[src/rtl/sc_mux_sched.sv]
// SC 2:1 MUX sequencer: LFSR select stream, SNG enable, ones counting.
// Optional per-run seed input: SC_MUX_SCHED_SEED_PORT_EN.
module sc_mux_sched #(
  parameter int          LEN_W = 8,
  parameter logic [7:0]  SEED  = 8'hA5
) (
  input  logic             clk,
  input  logic             rst_n,
  input  logic             start,
  input  logic             abort,
  input  logic [LEN_W-1:0] len,
  input  logic [7:0]       weight,
`ifdef SC_MUX_SCHED_SEED_PORT_EN
  input  logic [7:0]       seed_in,
`endif
  input  logic [1:0]       y_in,
  output logic             sel,
  output logic             strm_en,
  output logic             busy,
  output logic             done,
  output logic [LEN_W-1:0] cnt0,
  output logic [LEN_W-1:0] cnt1
);

  typedef enum logic [1:0] {
    IDLE,
    RUN,
    DONE
  } state_t;

  localparam logic [7:0] SEED_FIX = (SEED == 8'h00) ? 8'h01 : SEED;

  state_t           state_q;
  logic [LEN_W-1:0] rem_q;
  logic [LEN_W-1:0] cnt0_q;
  logic [LEN_W-1:0] cnt1_q;
  logic [7:0]       w_q;
  logic [7:0]       lfsr_q;
  logic [7:0]       lfsr_d;
  logic [7:0]       seed_ld;
  logic [LEN_W-1:0] inc0;
  logic [LEN_W-1:0] inc1;

`ifdef SC_MUX_SCHED_SEED_PORT_EN
  assign seed_ld = (seed_in == 8'h00) ? 8'h01 : seed_in;
`else
  assign seed_ld = SEED_FIX;
`endif

  // x^8+x^6+x^5+x^4+1, shift left, feedback into bit 0
  assign lfsr_d = {lfsr_q[6:0],
                   lfsr_q[7] ^ lfsr_q[5] ^ lfsr_q[4] ^ lfsr_q[3]};

  assign inc0 = {{(LEN_W-1){1'b0}}, y_in[0]};
  assign inc1 = {{(LEN_W-1){1'b0}}, y_in[1]};

  always_ff @(posedge clk or negedge rst_n) begin
    if (!rst_n) begin
      state_q <= IDLE;
      rem_q   <= '0;
      w_q     <= '0;
      lfsr_q  <= SEED_FIX;
      cnt0_q  <= '0;
      cnt1_q  <= '0;
    end else begin
      unique case (state_q)
        IDLE: begin
          if (start) begin
            cnt0_q <= '0;
            cnt1_q <= '0;
            if (len != '0) begin
              rem_q   <= len;
              w_q     <= weight;
              lfsr_q  <= seed_ld;
              state_q <= RUN;
            end else begin
              state_q <= DONE;
            end
          end
        end
        RUN: begin
          if (abort) begin
            state_q <= IDLE;
          end else begin
            cnt0_q <= cnt0_q + inc0;
            cnt1_q <= cnt1_q + inc1;
            lfsr_q <= lfsr_d;
            rem_q  <= rem_q - LEN_W'(1);
            if (rem_q == LEN_W'(1)) state_q <= DONE;
          end
        end
        DONE: state_q <= IDLE;
        default: state_q <= IDLE;
      endcase
    end
  end

  assign busy    = (state_q == RUN);
  assign strm_en = busy;
  assign sel     = busy && (lfsr_q <= w_q);
  assign done    = (state_q == DONE);
  assign cnt0    = cnt0_q;
  assign cnt1    = cnt1_q;

endmodule
[config.mk]
export PLATFORM = asap7
export DESIGN_NAME = sc_mux_sched
export DESIGN_NICKNAME = d
export VERILOG_FILES = /design/src/rtl/sc_mux_sched.sv
export SDC_FILE = /design/constraint.sdc
export NUM_CORES = 1
export LEC_CHECK = 0
export BUFFER_PORTS_ARGS = -buffer_cell BUFx2_ASAP7_75t_R
export CAP_MARGIN = 5
export CORE_MARGIN = 3
export CORE_UTILIZATION = 57
export CORNER = TC
export DETAILED_ROUTE_END_ITERATION = 7
export HOLD_SLACK_MARGIN = 6.0
export MAX_ROUTING_LAYER = M5
export PLACE_DENSITY = 0.91
export SLEW_MARGIN = 5
export SYNTH_ARGS = -nofsm -noshare
export SYNTH_HDL_FRONTEND = slang
export SYNTH_SLANG_ARGS = --single-unit
[constraint.sdc]
# times in ps, capacitances in fF
create_clock -name clk -period 330 [get_ports clk]
set_input_delay 66 -clock clk [delete_from_list [all_inputs] [get_ports clk]]
set_output_delay 66 -clock clk [all_outputs]
set_load 2 [all_outputs]
## After elaboration in Yosys (flattened, before gate mapping)

Cells that the tools add are included.

- Bitwise operators: 3
- Equal/unequal tests: 7
- Reduce and logical (&&, ||, !) cells: 8
- Multiplexer cells: 18
- Order comparisons: 1
- $add $sub $neg: 3

Operators by type and width:

| kind | count |
|---|---|
| $mux 8 | 9 |
| $pmux 8 s2 | 4 |
| $add 8x1->8 | 2 |
| $eq 8x1->1 const B | 1 |
| $le 8x8->1 | 1 |
| $mux 2 | 4 |
| $reduce_bool 8->1 | 1 |
| $sub 8x1->8 const B | 1 |
| $ne 2x2->1 const B | 3 |
| $reduce_and 3->1 | 2 |
| $pmux 2 s2 | 1 |
| $reduce_and 4->1 | 1 |
| $ne 3x2->1 const B | 1 |
| $xor 1x1->1 | 3 |
| $eq 2x1->1 const B | 1 |
| $eq 2x2->1 const B | 1 |
| $logic_not 2->1 | 1 |
| $reduce_and 2->1 | 1 |
| $reduce_bool 2->1 | 1 |
| $logic_and 1x1->1 | 1 |

- Flip-flop bits (word level): 42
- Logic and storage cells: 46
- Input port bits: 22

## Depth between registers and ports, before layout

Gate-level depths: netlist of the first run.

- Depth after elaboration: 5
- Gate-level depth with buffers: 8
- Gate-level depth less buffers: 6

## Worst setup path after synthesis of the first run

OpenSTA, ideal clock, no wires.

- Path type: register to output
- Start: register state_q[0]
- End: output strm_en
- Stages on the path, launching flop included: 6
- Arrival time: 205.5 ps
- Setup slack: 58.5 ps
- Path through: DFFASRHQNx1 INVx1 NAND2x1 INVx1 BUFx2 BUFx2

- Longest elaborated chain between the ends: 1

Ends and longest elaborated chain:

| element | RTL line | RTL |
|---|---|---|
| start: declaration | 33 | `state_t state_q;` |
| start signal: assignment | 59 | `state_q <= IDLE;` |
| start signal: assignment | 75 | `state_q <= RUN;` |
| start signal: assignment | 77 | `state_q <= DONE;` |
| $eq 2x1->1 | 98 | `assign busy = (state_q == RUN);` |
| end: declaration | 18 | `output logic strm_en,` |

No other way between the ends.

## Final worst setup path of the first run

- Start: register lfsr_q[3]
- End: output sel

- Longest elaborated chain between the ends: 2

Ends and longest elaborated chain:

| element | RTL line | RTL |
|---|---|---|
| start: declaration | 38 | `logic [7:0] lfsr_q;` |
| start signal: assignment | 74 | `lfsr_q <= seed_ld;` |
| start signal: assignment | 87 | `lfsr_q <= lfsr_d;` |
| $le 8x8->1 | 100 | `assign sel = busy && (lfsr_q <= w_q);` |
| $logic_and 1x1->1 | 100 |  |
| end: declaration | 17 | `output logic sel,` |

No other way between the ends.

==> results.json, run 1 <==
{
  "outcome": "complete, but fails checks",
  "violations": "negative setup slack",
  "rsz0062_at_grt": "true",
  "core_um2": 58.8,
  "syn_avg_cell_area_um2": 0.147,
  "grt_max_degree": 33,
  "synth_top_cell_by_area": "DFFASRHQNx1",
  "worst_slack_ps": -5.34,
  "grt_usage_pct": 5.75,
  "syn_area_um2": 34.9,
  "ioPinCount": 42,
  "leakagePower_nw": 28.6,
  "fin_hold_ws_ps": 26.1,
  "fin_crit_sh_pct": 102,
  "wl_per_cell_um": 1.80,
  "drive_gt1_share_pct": 34.6,
  "drt-initial-drc-count": 53,
  "crit_fanout": 5,
  "gp_congestion": 0.584,
  "end_kind": "output port",
  "m3_length_um": 329,
  "arrival_ps": 269,
  "ff_latch_area_um2": 15.9,
  "hold_class": "in2reg",
  "crit_path_start_kind": "register",
  "firstDrtPassIters": 2,
  "ant_nets": 0,
  "max_clock_freq_mhz": 2980,
  "die_h_um": 13.8,
  "grt_overflow": 0,
  "yosysSeqAreaShare_pct": 45.6,
  "cp.required_ps": 264,
  "m4WireLength_um": 89,
  "r2r-start": "state_q[0]$_DFFE_PN0P_",
  "grt_pass1_vias": 2278,
  "cts_tree": "built",
  "rows": 28,
  "diodes": 0,
  "reg2regPathDepth": 6,
  "powerDensity_mw_per_mm2": 15000,
  "hold_buffers": 0,
  "syn-instance-count": 238,
  "hold_end": "w_q[3]$_DFFE_PN0P_",
  "fillers": 326,
  "cts_buffer_depth": 2,
  "synth.distinct_cells": 37,
  "hold_viol": 0,
  "place_area_um2": 40.7,
  "wl_um": 688,
  "clkSlewWorstSetupHoldPaths_ps": 38,
  "h-tree-depth": 2,
  "synth-main-ff-cell": "DFFASRHQNx1",
  "dp_hpwl_um": 556,
  "grt_pass1_wl_um": 1130,
  "synthToLayoutAreaGrowth_pct": 19.2,
  "die_w_um": 13.8,
  "hp-start": "weight[3]",
  "die-area_um2": 191,
  "io_buffers": 41,
  "cts.sinks": 42,
  "r2r_slack_ps": 42,
  "cts_buffers": 5,
  "setup_viol": 1,
  "cts-root-buf": "BUFx2",
  "tightest_slew_ps": 148,
  "critical_path_class": "reg2out",
  "async_flop_share_pct": 100,
  "synth_common_cells": "42 x DFFASRHQNx1, 31 x INVx1, 18 x AND3x1, 18 x NAND2x1, 15 x OA21x2",
  "ir_worst_vdd_mv": 3.91,
  "yosysWarnings": 1,
  "vias": 2419,
  "synth_top_area_share_pct": 45.6,
  "relSlewSlack_pct": 53.8,
  "finClkSkew_ps": 4.82,
  "synth_area_leaders": "DFFASRHQNx1 46%, XNOR2x2 5.1%, AND3x1 4.5%",
  "worstReg2RegEnd": "lfsr_q[3]$_DFFE_PN0P_",
  "max_cap_viol_count": 0,
  "final_nets": 348,
  "vias_per_cell": 6.32,
  "drv_slew": 0,
  "drcViolationCount": 0,
  "synth_most_common_cell": "DFFASRHQNx1",
  "m2_length_um": 238,
  "final_area_um2": 41.6,
  "worstHoldPathCells": 2,
  "ys_ff_latch": 42,
  "min_period_ps": 335,
  "multi_input_area_um2": 16.5,
  "start_util_pct": 59.4,
  "clk_latency_ps": 55
}
==> layout make-up <==
class / count / area share, %
Multi-Input combinational cell: 154 / 39.6
Sequential cell: 42 / 38.3
Timing Repair Buffer: 50 / 9.11
Tie cell: 42 / 4.41
Tap cell: 56 / 3.92
Inverter: 31 / 3.29
Clock buffer: 7 / 1.23
Clock inverter: 1 / 0.175
==> registers in the layout, indices dropped and copies added (netlist names) <==
| name | cells |
|---|---|
| w_q | 8 |
| lfsr_q | 8 |
| cnt0 | 8 |
| cnt1 | 8 |
| state_q | 2 |
| rem_q | 8 |
==> cell usage in the layout (no fill, tap or decap), types with 6 or more instances in the layout <==
| cell type | netlist | layout |
|---|---|---|
| AO21x1 | 13 | 13 |
| BUFx2 | 5 | 47 |
| OA21x2 | 15 | 15 |
| BUFx3 | 1 | 10 |
| NAND2x1 | 18 | 18 |
| DFFASRHQNx1 | 42 | 42 |
| TIEHIx1 | 1 | 42 |
| INVx1 | 31 | 30 |
| NOR2x1 | 10 | 10 |
| AND3x1 | 18 | 18 |
| XNOR2x2 | 11 | 11 |
| AOI21x1 | 11 | 11 |
| OA211x2 | 6 | 6 |
| AND2x2 | 13 | 13 |
==> where the power goes <==
part	internal (mW)	switching, mW	leakage (nW)
combinational	0.152	0.148	21.1
sequential	0.199	0.0532	7.01
clock	0.0227	0.0483	0.554
==> per-stage QoR <==
stage	instances	TNS, ps	setup WS (ps)	total power [mW]	utilization, %
after floorplan	279	0	58.5	0.508	-
after global placement	372	0	48.6	0.544	69.3
after detailed placement	372	0	44.5	0.550	69.3
after CTS	383	-9.43	-9.43	0.624	70.8
after global routing	383	-21.0	-21.0	0.647	70.8
final	383	-5.34	-5.34	0.623	70.8
==> repair_timing <==
| action | 4_1_cts | 5_1_grt |
|---|---|---|
| gates resized for setup | 2 | 0 |
| pin swaps | 2 | 0 |
| setup endpoints to repair | 3 | 1 |
| setup buffers | 3 | 0 |
| endpoints found under the hold margin | 0 | 0 |
==> worst max path at each step <==
stage | from | endpoint
after global placement | len[3] | rem_q[0]$_DFFE_PN0P_
after detailed placement | len[3] | rem_q[0]$_DFFE_PN0P_
after CTS | lfsr_q[2]$_DFFE_PN1P_ | sel
after global routing | lfsr_q[2]$_DFFE_PN1P_ | sel
final | lfsr_q[3]$_DFFE_PN0P_ | sel
after floorplan | state_q[0]$_DFFE_PN0P_ | strm_en
==> metal layers <==
layer | GRT usage, % | part of all wire [%]
M2 | 9.08 | 35
M3 | 8.57 | 48
M4 | 2.45 | 13
M5 | 1.45 | 4.4
M6 | - | 0
M7 | - | 0
==> cell families after synthesis <==
family	count (synthesis)	synth area share, %
AOI/OAI and AO/OA	61	19.7
xor gates and xnor gates	12	5.51
adders and majority gates	1	0.376
buffers and inverters	41	7.10
DFF	42	45.6
other	1	0.125
and+or+nand+nor	80	21.6
==> critical path: stages, from the launching register on <==
cell	delay, ps
DFFASRHQNx1	71
INVx2	16
OA211x2	33
AO21x1	22
AO221x1	32
AOI211x1	17
BUFx3	23
Power figures use the tool's default switching activity.
==> inputs of run 2 (changes only) <==
Settings changed: ABC_AREA from default to 1, CAP_MARGIN 5 to 20, CORE_UTILIZATION 57 to 58, PLACE_DENSITY 0.91 to 0.92.
==> results.json, run 2 <==
{
  "ant_nets": 0,
  "yosysWarnings": 1,
  "syn_avg_cell_area_um2": 0.139,
  "cts_buffers": 5,
  "r2r-start": "state_q[1]$_DFFE_PN0P_",
  "layout_common_cells": "45 x BUFx2, 42 x DFFASRHQNx1, 42 x TIEHIx1, 37 x INVx1, 35 x AO21x1",
  "finClkSkew_ps": 7.29,
  "vias_per_cell": 6.36,
  "wl_per_cell_um": 1.85,
  "final_nets": 417,
  "clk_latency_ps": 57,
  "syn-instance-count": 282,
  "hold_class": "in2reg",
  "grt_overflow": 0,
  "outcome": "complete, but fails checks",
  "fin_crit_sh_pct": 103,
  "ys_ff_latch": 42,
  "drt-initial-drc-count": 88,
  "reg2regPathDepth": 9,
  "synthSimpleGateAreaFrac_pct": 26.1,
  "grt_pass1_wl_um": 1300,
  "grt_pass1_vias": 2655,
  "async_flop_share_pct": 100,
  "cts.sinks": 42,
  "synth_comb_area_leader": "simple AND/OR/NAND/NOR gates",
  "tightest_slew_ps": 154,
  "cts-root-buf": "BUFx2",
  "synth_top_area_share_pct": 40.8,
  "place_inst": 420,
  "start_util_pct": 61.2,
  "layout_commonest_cell": "BUFx2",
  "die-area_um2": 202,
  "cts_tree": "built",
  "drcViolationCount": 0,
  "max_clock_freq_mhz": 2930,
  "cts_buffer_depth": 2,
  "hp-start": "weight[7]",
  "h-tree-depth": 2,
  "yosysSeqAreaShare_pct": 40.8,
  "synthToLayoutAreaGrowth_pct": 24.4,
  "hold_viol": 0,
  "grt_max_degree": 33,
  "drive_gt1_share_pct": 33.8,
  "cp.required_ps": 264,
  "io_buffers": 41,
  "synth_most_common_cell": "DFFASRHQNx1",
  "critical_path_class": "reg2out",
  "syn_area_um2": 39.1,
  "synth_common_cells": "42 x DFFASRHQNx1, 39 x INVx1, 35 x AO21x1, 32 x NOR2x1, 16 x NAND2x1",
  "final_cells": 454,
  "worst_slack_ps": -11.2,
  "min_period_ps": 341,
  "setup_viol": 1,
  "vias": 2888,
  "synth.distinct_cells": 33,
  "clkSlewWorstSetupHoldPaths_ps": 40,
  "powerDensity_mw_per_mm2": 16500,
  "die_h_um": 14.2,
  "synth_top_cell_by_area": "DFFASRHQNx1",
  "core_um2": 63.8,
  "synth_compound_area_share_pct": 21.3,
  "dp_hpwl_um": 623,
  "leakagePower_nw": 33.9,
  "rsz0062_at_grt": "true",
  "worstHoldPathCells": 2,
  "gp_congestion": 0.647,
  "relSlewSlack_pct": 51.8,
  "synthAdderAreaFrac_pct": 0.672,
  "grt_usage_pct": 6.47,
  "final_util_pct": 76.1,
  "arrival_ps": 275,
  "hold_buffers": 0,
  "fillers": 322,
  "worstReg2RegEnd": "cnt1[0]$_DFFE_PN0P_",
  "hold_end": "w_q[7]$_DFFE_PN0P_",
  "r2r_slack_ps": 8,
  "synth-main-ff-cell": "DFFASRHQNx1",
  "ioPinCount": 42,
  "firstDrtPassIters": 4,
  "wl_um": 840,
  "violations": "negative setup slack",
  "die_w_um": 14.2,
  "ir_worst_vdd_mv": 3.87,
  "p_total_mw": 0.801,
  "end_kind": "output port",
  "synth_area_leaders": "DFFASRHQNx1 41%, AO21x1 7.8%, NOR2x1 7.2%",
  "drv_slew": 0,
  "max_cap_viol_count": 0,
  "crit_fanout": 2,
  "rows": 29,
  "diodes": 0,
  "synth-xor-area-share_pct": 4.52,
  "crit_path_start_kind": "register"
}
==> run 2: cell count changes after synthesis, sizes merged, moves of 3 or more <==
cell / delta
AND3: -9
AND4: -4
AO21: +25
BUF: -3
INV: +11
NAND3: +6
NOR2: +27
NOR3: +4
OA21: -6
OA211: -5
OAI21: +10
XNOR2: -7
XOR2: +6
==> run 2: report_power, final <==
part | internal, mW | leakage, nW | switching, mW
Clock | 0.0281 | 0.733 | 0.0514
Combinational | 0.229 | 26.4 | 0.231
Sequential | 0.200 | 6.77 | 0.0609
Total | 0.458 | 33.9 | 0.343
==> run 2: final cells by class <==
type                       count  area (um2)  share of cell area [%]
multi-input combinational    191        20.7                    42.7
tap                           58        1.69                    3.48
clock buffer                   6       0.539                    1.11
sequential                    42        15.9                    32.8
timing repair buffer          71        5.74                    11.8
tie                           42        1.84                    3.78
clock inverter                 2       0.146                   0.300
inverter                      42        1.97                    4.05
==> run 2: how the worst max path moves through the flow <==
| stage | start | end | slack [ps] | depth (start not counted) |
|---|---|---|---|---|
| final | w_q[2]$_DFFE_PN0P_ | sel | -11 | 8 |
| after global routing | w_q[2]$_DFFE_PN0P_ | sel | -25 | 8 |
| after CTS | w_q[2]$_DFFE_PN0P_ | sel | -12 | 8 |
| after detailed placement | state_q[1]$_DFFE_PN0P_ | rem_q[3]$_DFFE_PN0P_ | 6 | 7 |
| after global placement | state_q[1]$_DFFE_PN0P_ | rem_q[3]$_DFFE_PN0P_ | 13 | 7 |
| after floorplan | state_q[1]$_DFFE_PN0P_ | cnt1[4]$_DFFE_PN0P_ | 39 | 9 |
==> run 2: critical path: stages, from the launching register on <==
cell and delay, ps:
DFFASRHQNx1 72, INVx2 15, NOR2x1 16, INVx1 13, AND3x1 31, AND3x1 29
NAND2x1 11, AOI21x1 12, BUFx3 20
==> run 2: layer usage <==
| metal | wire length (um) | global-route usage, % | vias to the layer above |
|---|---|---|---|
| M3 | 416 | 9.53 | 198 |
| M6 | 0 | - | 0 |
| M1 | - | - | 1102 |
| M2 | 280 | 10.7 | 1562 |
| M5 | 35 | 1.55 | 0 |
| M4 | 108 | 2.52 | 26 |
| M7 | 0 | - | - |
==> run 2: timing repair <==
| item | in CTS | in global routing |
|---|---|---|
| setup endpoints to repair | 3 | 25 |
| pin swaps | 4 | 1 |
| gates resized for setup | 6 | 3 |
| cloned | 0 | 1 |
| setup buffers | 13 | 12 |
==> run 2: metrics by stage <==
stage | area [um2] | hold slack (ps) | worst slack (ps) | setup TNS, ps
floorplan | 40.9 | 39.3 | 39.1 | 0
global placement | 45.4 | 63.0 | 12.7 | 0
detailed placement | 45.4 | 63.2 | 6.25 | 0
CTS | 47.3 | 22.0 | -12.0 | -12.1
global route | 48.6 | 18.2 | -25.4 | -33.0
finish | 48.6 | 22.8 | -11.2 | -11.2
==> run 2: kinds of logic (layout without fill, tap and decap cells) <==
kind of cell | count (synthesis) | after routing
compound gates | 79 | 79
xor+xnor | 11 | 11
fa+ha+maj | 2 | 2
flops | 42 | 42
simple gates | 98 | 99
other cells | 1 | 42
buf+inv | 49 | 121
==> inputs of run 3 (changes only) <==
Settings changed: SKIP_LAST_GASP from default to 1.
==> results.json, run 3 (synthesis results as in run 2) <==
{
  "wl_per_cell_um": 1.84,
  "final_nets": 417,
  "firstDrtPassIters": 4,
  "cp.required_ps": 264,
  "hold_viol": 0,
  "fillers": 317,
  "vias_per_cell": 6.33,
  "rows": 29,
  "start_util_pct": 61.2,
  "relSlewSlack_pct": 51.5,
  "ioPinCount": 42,
  "critical_path.endpoint": "sel",
  "crit_fanout": 2,
  "wl_um": 837,
  "outcome": "complete, but fails checks",
  "grt_usage_pct": 6.46,
  "cts-root-buf": "BUFx2",
  "rsz0062_at_grt": "true",
  "dp_slack_ps": 6.25,
  "worstReg2RegEnd": "lfsr_q[1]$_DFFE_PN0P_",
  "cts_buffers": 5,
  "ant_nets": 0,
  "grt_overflow": 0,
  "min_period_ps": 341,
  "io_buffers": 41,
  "setup_viol": 1,
  "max_clock_freq_mhz": 2930,
  "arrival_ps": 275,
  "powerDensity_mw_per_mm2": 16500,
  "p_total_mw": 0.800,
  "hold_class": "in2reg",
  "drive_gt1_share_pct": 33.8,
  "cts_buffer_depth": 2,
  "multi_input_area_um2": 20.7,
  "cts_tree": "built",
  "hold_buffers": 0,
  "r2r_slack_ps": 8,
  "drv_slew": 0,
  "die-area_um2": 202,
  "fin_crit_sh_pct": 103,
  "cts.sinks": 42,
  "reg2regPathDepth": 8,
  "end_kind": "output port",
  "p_seq_share_pct": 32.6,
  "diodes": 0,
  "drt-initial-drc-count": 87,
  "final_cells": 454,
  "core_um2": 63.8,
  "critical_path_class": "reg2out",
  "clk_latency_ps": 57,
  "power.switching_mw": 0.343,
  "r2r-start": "state_q[1]$_DFFE_PN0P_",
  "switching_share_pct": 42.8,
  "crit_path_start_kind": "register",
  "grt_pass1_vias": 2656,
  "m2_length_um": 274,
  "violations": "negative setup slack",
  "ff_latch_area_um2": 15.9,
  "m4WireLength_um": 119,
  "worst_slack_ps": -10.9,
  "clkSlewWorstSetupHoldPaths_ps": 40,
  "layout_common_cells": "45 x BUFx2, 42 x DFFASRHQNx1, 42 x TIEHIx1, 37 x INVx1, 35 x AO21x1",
  "die_w_um": 14.2,
  "drcViolationCount": 0,
  "vias": 2873,
  "power_frac_clock_pct": 9.9,
  "synthToLayoutAreaGrowth_pct": 24.4,
  "grt_max_degree": 33,
  "crit_start": "w_q[2]$_DFFE_PN0P_",
  "grt_pass1_wl_um": 1300,
  "h-tree-depth": 2,
  "final_util_pct": 76.1,
  "finClkSkew_ps": 6.62,
  "die_h_um": 14.2,
  "ir_worst_vdd_mv": 3.93,
  "setup-tns-final_ps": -10.9,
  "max_cap_viol_count": 0,
  "comb_power_share_pct": 57.5,
  "leakagePower_nw": 33.9,
  "gp_congestion": 0.647,
  "dp_hpwl_um": 623,
  "place_inst": 420,
  "internal_power_mw": 0.458,
  "tightest_slew_ps": 155,
  "m3_length_um": 407,
  "layout_commonest_cell": "BUFx2"
}
-- run 3: cell counts in the layout (fill, tap and decap cells not counted) --
Identical to the previous run, type by type.
-- run 3: critical path, cell delays in order (launching register included) --
cell	delay, ps
DFFASRHQNx1	72
INVx2	15
NOR2x1	16
INVx1	13
AND3x1	31
AND3x1	29
NAND2x1	11
AOI21x1	12
BUFx3	20
-- run 3: power groups by stage --
| stage | Clock [mW] | Combinational (mW) | Sequential, mW |
|---|---|---|---|
| global route | 0.0853 | 0.480 | 0.265 |
| global placement | 0 | 0.378 | 0.271 |
| floorplan | 0 | 0.336 | 0.264 |
| finish | 0.0791 | 0.460 | 0.261 |
| detailed placement | 0 | 0.385 | 0.272 |
| CTS | 0.0798 | 0.430 | 0.260 |
-- run 3: per-layer routing --
metal	vias up	track usage, %	part of all wire (%)
M1	1102	-	-
M2	1528	10.6	33
M3	212	9.53	49
M4	31	2.52	14
M5	0	1.55	4.2
M6	0	-	0
M7	-	-	0
-- run 3: cell type report --
| cell class | instances | share of cell area (%) |
|---|---|---|
| multi-input cells | 191 | 42.7 |
| inverters | 42 | 4.05 |
| repair buffers | 71 | 11.8 |
| well taps | 58 | 3.48 |
| flip-flops and latches | 42 | 32.8 |
| clock buffers | 6 | 1.11 |
| clock inverters | 2 | 0.300 |
| tie cells | 42 | 3.78 |
-- run 3: metrics by stage --
| stage | hold WS (ps) | cell area (um2) |
|---|---|---|
| 2_1_floorplan | 39.3 | 40.9 |
| 3_3_place_gp | 63.0 | 45.4 |
| 3_5_place_dp | 63.2 | 45.4 |
| 4_1_cts | 22.0 | 47.3 |
| 5_1_grt | 18.2 | 48.6 |
| 6_report | 23.2 | 48.6 |
-- run 3: how the worst min path moves through the flow --
| stage | start | cells past startpoint | slack, ps | end |
|---|---|---|---|---|
| after floorplan | rst_n | 0 | 39 | lfsr_q[0]$_DFFE_PN1P_ |
| after global placement | rem_q[5]$_DFFE_PN0P_ | 1 | 63 | rem_q[5]$_DFFE_PN0P_ |
| after detailed placement | rem_q[5]$_DFFE_PN0P_ | 1 | 63 | rem_q[5]$_DFFE_PN0P_ |
| after CTS | weight[7] | 2 | 22 | w_q[7]$_DFFE_PN0P_ |
| after global routing | weight[5] | 2 | 18 | w_q[5]$_DFFE_PN0P_ |
| final | weight[7] | 2 | 23 | w_q[7]$_DFFE_PN0P_ |
-- run 3: repair_timing --
action	4_1_cts	5_1_grt
setup buffers	13	12
setup endpoints to repair	3	25
gates resized for setup	5	4
cloned	0	1
pin swaps	4	1
